--- src/rtl/wb_port_arbiter.sv ---
// Register-file write-port arbiter: in-order pipeline writeback vs. a FIFO-buffered
// long-latency result source, with forced drain, pipeline stall and pending-rd mask.
module wb_port_arbiter #(
  parameter int DEPTH    = 2,
  parameter int MAX_WAIT = 4
) (
  input  logic                     clk,
  input  logic                     rst_n,
  input  logic                     i_pipe_wen,
  input  logic [4:0]               i_pipe_rd_addr,
  input  logic [31:0]              i_pipe_rd_wdata,
  output logic                     o_pipe_stall,
  input  logic                     i_lu_valid,
  output logic                     o_lu_ready,
  input  logic [4:0]               i_lu_rd_addr,
  input  logic [31:0]              i_lu_wdata,
  output logic                     o_rd_wen,
  output logic [4:0]               o_rd_addr,
  output logic [31:0]              o_rd_wdata,
  output logic [31:0]              o_lu_pending,
  output logic [$clog2(DEPTH):0]   o_fifo_count
);

  localparam int AW = $clog2(DEPTH);
  localparam int CW = AW + 1;
  localparam int WW = $clog2(MAX_WAIT + 1);
  localparam logic [CW-1:0] DEPTH_C    = CW'(DEPTH);
  localparam logic [WW-1:0] MAX_WAIT_C = WW'(MAX_WAIT);

  logic [4:0]    addr_mem [DEPTH];
  logic [31:0]   data_mem [DEPTH];

  logic [AW-1:0] wr_ptr_q, wr_ptr_d;
  logic [AW-1:0] rd_ptr_q, rd_ptr_d;
  logic [CW-1:0] count_q, count_d;
  logic [WW-1:0] wait_q, wait_d;
  logic          rd_wen_q;
  logic [4:0]    rd_addr_q;
  logic [31:0]   rd_wdata_q;
  logic [31:0]   pending_q, pending_d;

  logic lu_ready;
  logic push;
  logic pop;
  logic pipe_req;
  logic fifo_req;
  logic force_drain;
  logic grant_pipe;
  logic grant_fifo;

  // Ready depends only on the current occupancy; a same-cycle pop never raises it.
  assign lu_ready    = (count_q < DEPTH_C);
  assign push        = i_lu_valid && lu_ready && (i_lu_rd_addr != 5'd0);
  assign pipe_req    = i_pipe_wen && (i_pipe_rd_addr != 5'd0);
  assign fifo_req    = (count_q != '0);
  assign force_drain = fifo_req && ((wait_q >= MAX_WAIT_C) || (count_q == DEPTH_C));
  assign grant_fifo  = fifo_req && (force_drain || !pipe_req);
  assign grant_pipe  = pipe_req && !force_drain;
  assign pop         = grant_fifo;

  assign o_pipe_stall = pipe_req && force_drain;
  assign o_lu_ready   = lu_ready;
  assign o_rd_wen     = rd_wen_q;
  assign o_rd_addr    = rd_addr_q;
  assign o_rd_wdata   = rd_wdata_q;
  assign o_lu_pending = pending_q;
  assign o_fifo_count = count_q;

  always_comb begin
    wr_ptr_d = push ? wr_ptr_q + AW'(1) : wr_ptr_q;
    rd_ptr_d = pop  ? rd_ptr_q + AW'(1) : rd_ptr_q;
    count_d  = count_q;
    unique case ({push, pop})
      2'b10:   count_d = count_q + CW'(1);
      2'b01:   count_d = count_q - CW'(1);
      default: count_d = count_q;
    endcase
  end

  // The head's age only accumulates while it is queued and losing to the pipe.
  always_comb begin
    wait_d = wait_q;
    if (!fifo_req || grant_fifo) begin
      wait_d = '0;
    end else if (wait_q < MAX_WAIT_C) begin
      wait_d = wait_q + WW'(1);
    end
  end

  // Next-state view of every slot, so the pending mask lines up with the updated FIFO.
  logic [31:0] entry_onehot [DEPTH];

  for (genvar gi = 0; gi < DEPTH; gi++) begin : g_entry
    logic [AW-1:0] offset;
    logic [4:0]    addr_nx;
    logic          valid_nx;

    assign offset   = AW'(gi) - rd_ptr_d;
    assign valid_nx = ({1'b0, offset} < count_d);
    assign addr_nx  = (push && (wr_ptr_q == AW'(gi))) ? i_lu_rd_addr : addr_mem[gi];
    assign entry_onehot[gi] = valid_nx ? (32'd1 << addr_nx) : 32'd0;
  end

  always_comb begin
    pending_d = '0;
    for (int i = 0; i < DEPTH; i++) begin
      pending_d = pending_d | entry_onehot[i];
    end
    pending_d[0] = 1'b0;
  end

  always_ff @(posedge clk) begin
    if (push) begin
      addr_mem[wr_ptr_q] <= i_lu_rd_addr;
      data_mem[wr_ptr_q] <= i_lu_wdata;
    end
  end

  always_ff @(posedge clk) begin
    if (!rst_n) begin
      wr_ptr_q   <= '0;
      rd_ptr_q   <= '0;
      count_q    <= '0;
      wait_q     <= '0;
      rd_wen_q   <= 1'b0;
      rd_addr_q  <= '0;
      rd_wdata_q <= '0;
      pending_q  <= '0;
    end else begin
      wr_ptr_q  <= wr_ptr_d;
      rd_ptr_q  <= rd_ptr_d;
      count_q   <= count_d;
      wait_q    <= wait_d;
      pending_q <= pending_d;
      rd_wen_q  <= grant_pipe || grant_fifo;
      // Address/data hold their last committed value when no write is granted.
      if (grant_pipe) begin
        rd_addr_q  <= i_pipe_rd_addr;
        rd_wdata_q <= i_pipe_rd_wdata;
      end else if (grant_fifo) begin
        rd_addr_q  <= addr_mem[rd_ptr_q];
        rd_wdata_q <= data_mem[rd_ptr_q];
      end
    end
  end

endmodule
--- config.mk ---
export PLATFORM = ihp-sg13g2
export DESIGN_NAME = wb_port_arbiter
export DESIGN_NICKNAME = d
export VERILOG_FILES = /design/src/rtl/wb_port_arbiter.sv
export SDC_FILE = /design/constraint.sdc
export NUM_CORES = 1
export LEC_CHECK = 0
export ABC_AREA = 1
export BUFFER_PORTS_ARGS = -buffer_cell sg13g2_buf_1
export CORE_ASPECT_RATIO = 0.6
export CORE_MARGIN = 30
export CORE_UTILIZATION = 50
export CTS_CLUSTER_SIZE = 8
export DETAILED_ROUTE_END_ITERATION = 12
export PLACE_DENSITY = 0.82
export SKIP_LAST_GASP = 1
export SYNTH_ARGS = -nofsm -noshare
export SYNTH_HDL_FRONTEND = slang
export SYNTH_SLANG_ARGS = --single-unit
--- constraint.sdc ---
create_clock -name clk -period 1.12 [get_ports clk]
set_input_delay 0.112 -clock clk [delete_from_list [all_inputs] [get_ports clk]]
set_output_delay 0.112 -clock clk [all_outputs]
set_load 0.01 [all_outputs]
==> reports/qor.csv, run 1 <==
stage,metric,value,unit
synthesis,synth_top_cell_by_area,dfrbpq_1,
synthesis,synth.most_common_cell,dfrbpq_1,
grt,track_usage,9.94,%
timing,max_freq,634,MHz
setup_path,worstPathRequired,1.36,ns
run_status,violations,"max-fanout violations, negative setup slack",
synthesis,ys_ff_latch,151,
floorplanning,die_h,187,um
grt,antenna_found_initial,0,
drt,ant_nets,0,
power,sw_frac_of_total,23.1,%
timing,setup_viol,146,
setup_path,cpMostUsedCell,nand2_2,
drt,wl_per_cell,32.7,um
cts,cts_buffers,49,
drt,drc,0,
cts,cts_tree,built,
timing,period_needed,1.58,ns
timing,final.setup_skew,0.00682,ns
drt,metal3_length,18.5,mm
place,place_inst,1196,
drt,metal4_length,3.82,mm
setup_path,critPathCaptureType,register,
timing,finalHoldViolations,0,
cts,htreeDepth,5,
grt,grt_max_degree,17,
synthesis,synthTopCellsByCount,"dfrbpq_1, nand2_1, nand3_1",
cts,clk-insertion-delay-late,0.37,ns
timing,setup_ws,-0.457,ns
setup_path,critPathTopFamily,simple AND/OR/NAND/NOR gates,
setup_path,cpPeakStageDelay,0.20,ns
timing,rsz0062_at_grt,true,
place,globalplace.congestion,0.580,
layout,nets,1439,
setup_path,path_cells,"buf_8, inv_8, nand2_2, nand2_2, nand3_1, nand2_2, nand2_2, nand2_2, nand2_2, nand2_2, buf_8, buf_8, nand3_1, a21oi_2",
drt,via_per_inst,5.99,
timing,period_share,141,%
power,switchingPower,4.40,mW
grt,grt_overflow_total,0,
layout,layout.cells.non_filler,1368,
layout,drive_above_1_share,21.6,%
layout,area_delta_synth_final,62.9,%
hold_path,hold_class,in2reg,
place,place_area,16500,um2
floorplanning,num_io_pins,152,
synthesis,ys.flop_type,dfrbpq_1,
grt,busiest_layer,Metal2,
floorplanning,die_x,271,um
timing,worstMarginPinSlew,0.279,ns
drt,wirelength,44.7,mm
drt,drt_iter0_markers,559,
timing,fin_setup_tns,-31.44,ns
floorplanning,start_util,50.9,%
floorplanning,rows,33,
cts,clkSinkCount,151,
drt,wl_metal2,22.3,mm
setup_path,cp_slowest_cell,dfrbpq_2,
synthesis,postSynthCellCount,789,
synthesis,netlist_area,13400,um2
grt,grt_util_metal3,16.0,%
cts,cts_buffer_depth,3,
floorplanning,die_area,50600,um2
synthesis,syn_avg_cell_area,16.9,um2
layout,fin_area,21800,um2
drt,dr.pass1.iters,5,
setup_path,worst-path-max-fanout,6,
layout,antenna_cells,0,
power,ir_worst_vdd,36.9,mV
place,place_hpwl,26.4,mm
setup_path,crit_arrival,1.81,ns
cts,cts_root_buffer,buf_8,
power,power_density,875,nW/um2
run,maxCapViolations,0,
timing,whs,0.0211,ns
timing,maxSlewViolCount,0,
grt,use_metal4,0.419,%
power,p_int,14.7,mW
cts,clk_pin_slew_worst_paths,0.03,ns
run_status,status,"complete, but fails checks",
drt,vias,8193,
setup_path,critPathKind,reg2reg,
synthesis,synth.area.top_cells,"dfrbpq_1, nand3_1, mux2_1",
floorplanning,nWellTaps,0,
synthesis,ys_warn_count,1,
setup_path,critPathLaunchType,register,
power,pwr-share-comb,21.8,%
place,place_ws,-0.440,ns
timing,maxSlewHeadroom,88.9,%
grt,groute.layer.metal2.usage,24.3,%
setup_path,worst-path-buf-inv,4,
power,p_clk_share,33.1,%
synthesis,synth_top_cell_area_share,55.3,%
grt,grt_pass1_vias,7808,
floorplanning,coreArea,26300,um2
place,port_buffers,150,
synthesis,synth-seq-area-share,55.3,%
synthesis,synth.distinct_cells,26,
timing,drv_fanout,1,
setup_path,reg2reg_slack,-0.46,ns
power,leakage,539,nW
grt,grt_pass1_wl,57.3,mm
power,seqPwrFrac,45.1,%
==> final timing paths <==
path | from | end | cells after the start
setup reg to reg | o_fifo_count[1] | o_lu_pending[1] | 14
hold reg to reg | data_mem[0][4] | data_mem[0][4] | 2
setup / recovery | o_fifo_count[1] | o_lu_pending[1] | 14
hold / removal | i_pipe_rd_wdata[30] | o_rd_wdata[30] | 3
==> worst min-delay path: cells and delay by family <==
family	cells	cell delay, ns
compound gates	1	0.13
buf+inv	1	0.05
simple gates	1	0.06
==> layout make-up <==
type,instances,area [um2]
tie cells,152,1100
fillers,794,4500
clock inverters,9,49.0
clock buffers,49,1500
inverters,49,318
multi-input cells,521,5390
repair buffers,437,6020
flip-flops and latches,151,7400
==> state kept, by name, summed over array words and instances, names as in the netlist, named ones only <==
signal / count
o_rd_wdata: 32
o_lu_pending: 31
wr_ptr_q: 1
o_rd_wen: 1
o_rd_addr: 5
addr_mem: 10
rd_ptr_q: 1
o_fifo_count: 2
data_mem: 64
wait_q: 3
==> through the flow <==
step / utilization (%) / power, mW
after global placement: 62.8 / 11.0
after CTS: 78.2 / 18.1
after global routing: 82.9 / 19.5
after floorplan: - / 10.1
after detailed placement: 62.8 / 11.1
final: 82.9 / 19.1
==> cells in the final DEF (no fill, tap or decap), types with 5 or more instances in the layout <==
cell type      netlist  final
a21oi_1             75     56
a21oi_2              1     20
a221oi_1             8      8
a22oi_1             16     16
buf_1               35    245
buf_16               0     48
buf_2               13     33
buf_4                6      5
buf_8               12     92
dfrbpq_1           151    149
dlygate4sd3_1        0     63
inv_1               42     50
mux2_1              39     39
nand2_1             94     75
nand2_2              9     28
nand2b_1            11     10
nand3_1             85     85
nand4_1              8      8
nor2_1              62     35
nor2_2               3     30
nor3_1              33      7
nor3_2               0     26
o21ai_1             72     72
tiehi                1    151
==> cells by family after synthesis <==
| logic type | Yosys count | synth area share (%) |
|---|---|---|
| multiplexers | 39 | 5.29 |
| AO/OA/AOI/OAI | 172 | 12.3 |
| AND/OR/NAND/NOR | 310 | 19.3 |
| buffers and inverters | 115 | 7.75 |
| other | 2 | 0.109 |
| flip-flops | 151 | 55.3 |
==> power by group through the flow <==
stage                     clock, mW  sequential, mW  combinational, mW
final                          6.31            8.59               4.16
after global routing           6.53            8.64               4.37
after CTS                      6.21            8.56               3.31
after detailed placement          0            8.61               2.54
after global placement            0            8.58               2.47
after floorplan                   0            8.57               1.52
==> routing by layer <==
metal,vias up,part of all wire [%]
Metal1,3822,-
Metal2,3820,50
Metal3,540,41
Metal4,11,8.5
Metal5,-,0.12
==> repair_timing <==
| item | in CTS | in global routing |
|---|---|---|
| pin swaps | 44 | 73 |
| hold buffers | 62 | 1 |
| setup buffers | 33 | 41 |
| hold endpoints to repair | 94 | 1 |
| gates resized for setup | 156 | 130 |
| setup endpoints to repair | 139 | 146 |
(Power assumes the default switching activity.)
==> run 2: changes to the inputs <==
- CORE_UTILIZATION: 50 -> 51
- CTS_BUF_LIST: unset -> sg13g2_buf_2
- PLACE_DENSITY: 0.82 -> 0.83
==> reports/qor.csv, run 2 (same netlist as run 1, synthesis figures left out) <==
stage,metric,value,unit
timing,whs,0.0395,ns
timing,period_share,137,%
setup_path,critPathLaunchType,register,
timing,finalHoldViolations,0,
timing,max_freq,653,MHz
timing,maxSlewHeadroom,91.2,%
grt,grt_pass1_wl,53.2,mm
cts,htreeDepth,5,
grt,grt_max_degree,17,
timing,maxSlewViolCount,0,
place,place_ws,-0.534,ns
floorplanning,die_h,185,um
layout,largest_register_ffs,64,
power,leakage,548,nW
layout,fillers,992,
layout,final_common_cell,buf_1,
timing,worstMarginPinSlew,0.222,ns
hold_path,hold_class,in2reg,
timing,setup_ws,-0.411,ns
drt,via_per_inst,5.54,
place,place_inst,1205,
power,power_density,716,nW/um2
grt,grt_pass1_vias,7592,
layout,nets,1449,
power,power.total,14.4,mW
setup_path,critPathCaptureType,register,
timing,setup_viol,105,
timing,drv_fanout,1,
floorplanning,start_util,51.5,%
setup_path,critPathTopFamily,simple AND/OR/NAND/NOR gates,
timing,rsz0062_at_grt,true,
floorplanning,die_x,269,um
layout,final_cell_mix,"buf_1, tiehi, dfrbpq_1",
setup_path,cp_slowest_cell,dfrbpq_2,
drt,ant_nets,0,
layout,antenna_cells,0,
floorplanning,nWellTaps,0,
drt,wirelength,38.4,mm
grt,grt_overflow_total,0,
power,ir_worst_vdd,15.5,mV
timing,fin_setup_tns,-15.50,ns
setup_path,worst-path-buf-inv,3,
drt,drt_iter0_markers,458,
cts,clkSinkCount,151,
grt,antenna_found_initial,0,
timing,period_needed,1.53,ns
floorplanning,rows,33,
setup_path,critPathKind,reg2reg,
layout,layout.cells.non_filler,1378,
setup_path,cpPeakStageDelay,0.21,ns
cts,cts_tree,built,
drt,drc,0,
run_status,status,"complete, but fails checks",
floorplanning,num_io_pins,152,
cts,cts_buffers,49,
place,globalplace.congestion,0.579,
run,maxCapViolations,0,
grt,track_usage,9.21,%
setup_path,worstPathRequired,1.40,ns
setup_path,worst-path-max-fanout,7,
setup_path,crit_arrival,1.81,ns
cts,clk_pin_slew_worst_paths,0.07,ns
place,place_hpwl,26.1,mm
cts,cts_root_buffer,buf_2,
cts,clk-insertion-delay-late,0.43,ns
floorplanning,coreArea,26000,um2
drt,vias,7630,
layout,area_delta_synth_final,50.6,%
run_status,violations,"max-fanout violations, negative setup slack",
timing,final.setup_skew,0.0257,ns
setup_path,reg2reg_slack,-0.41,ns
layout,regMostFlops,data_mem,
setup_path,path_cells,"nor2b_2, nand3_1, buf_2, buf_1, nand2_1, o21ai_1, buf_4, nor3_2, nand3_1, a21oi_1",
floorplanning,die_area,49900,um2
layout,drive_above_1_share,19.9,%
drt,dr.pass1.iters,5,
drt,wl_per_cell,27.9,um
setup_path,cpMostUsedCell,nand3_1,
cts,cts_buffer_depth,3,
place,port_buffers,150,
run 2: changes by cell type in the layout (fill, tap and decap cells not counted), moves of 5 or more:
cell           previous run  this run
a21oi_1                  56        64
a21oi_2                  20        12
buf_1                   245       260
buf_16                   48        16
buf_2                    33        83
buf_4                     5        19
buf_8                    92        50
dlygate4sd3_1            63        68
nor2_1                   35        45
nor2_2                   30        20
nor3_1                    7         2
nor3_2                   26        31
run 2: routing by layer:
layer,track usage [%],vias up,routed length (um)
Metal1,-,3823,-
Metal2,22.4,3449,19500
Metal3,15.0,351,16300
Metal4,0.300,7,2500
Metal5,0,-,84
run 2: cell type report:
type,instances,area (um2),share of cell area [%]
flip-flops and latches,151,7400,36.8
repair buffers,447,5490,27.3
multi-input cells,521,5350,26.6
tie cells,152,1100,5.48
clock buffers,49,445,2.21
inverters,49,303,1.51
clock inverters,9,49.0,0.243
run 2: where the power goes:
group	internal [mW]	switching (mW)
Sequential	8.24	0.268
Clock	0.886	1.36
Combinational	1.82	1.86
Total	10.9	3.48
run 2: worst register-to-register path: cells and delay by family (launching register included):
kind / cells / stage delay [ns]
AOI/OAI and AO/OA: 2 / 0.19
buffers and inverters: 3 / 0.37
DFF: 1 / 0.21
and+or+nand+nor: 5 / 0.63
run 2: repair_timing:
item,4_1_cts,5_1_grt
setup endpoints to repair,120,129
pin swaps,34,46
hold buffers,67,1
setup buffers,26,42
hold endpoints to repair,101,1
gates resized for setup,126,120
run 2: metrics by stage:
step	area, um2	utilization, %
2_1_floorplan	14500	-
3_3_place_gp	16400	63.3
3_5_place_dp	16400	63.3
4_1_cts	18900	72.6
5_1_grt	20100	77.5
6_report	20100	77.5
run 2: path summary, 6_finish.rpt:
path / start / endpoint / cells past startpoint
min: i_pipe_rd_addr[2] / o_rd_addr[2] / 4
max reg2reg: o_fifo_count[1] / o_lu_pending[12] / 10
min reg2reg: data_mem[0][20] / data_mem[0][20] / 2
max: o_fifo_count[1] / o_lu_pending[12] / 10
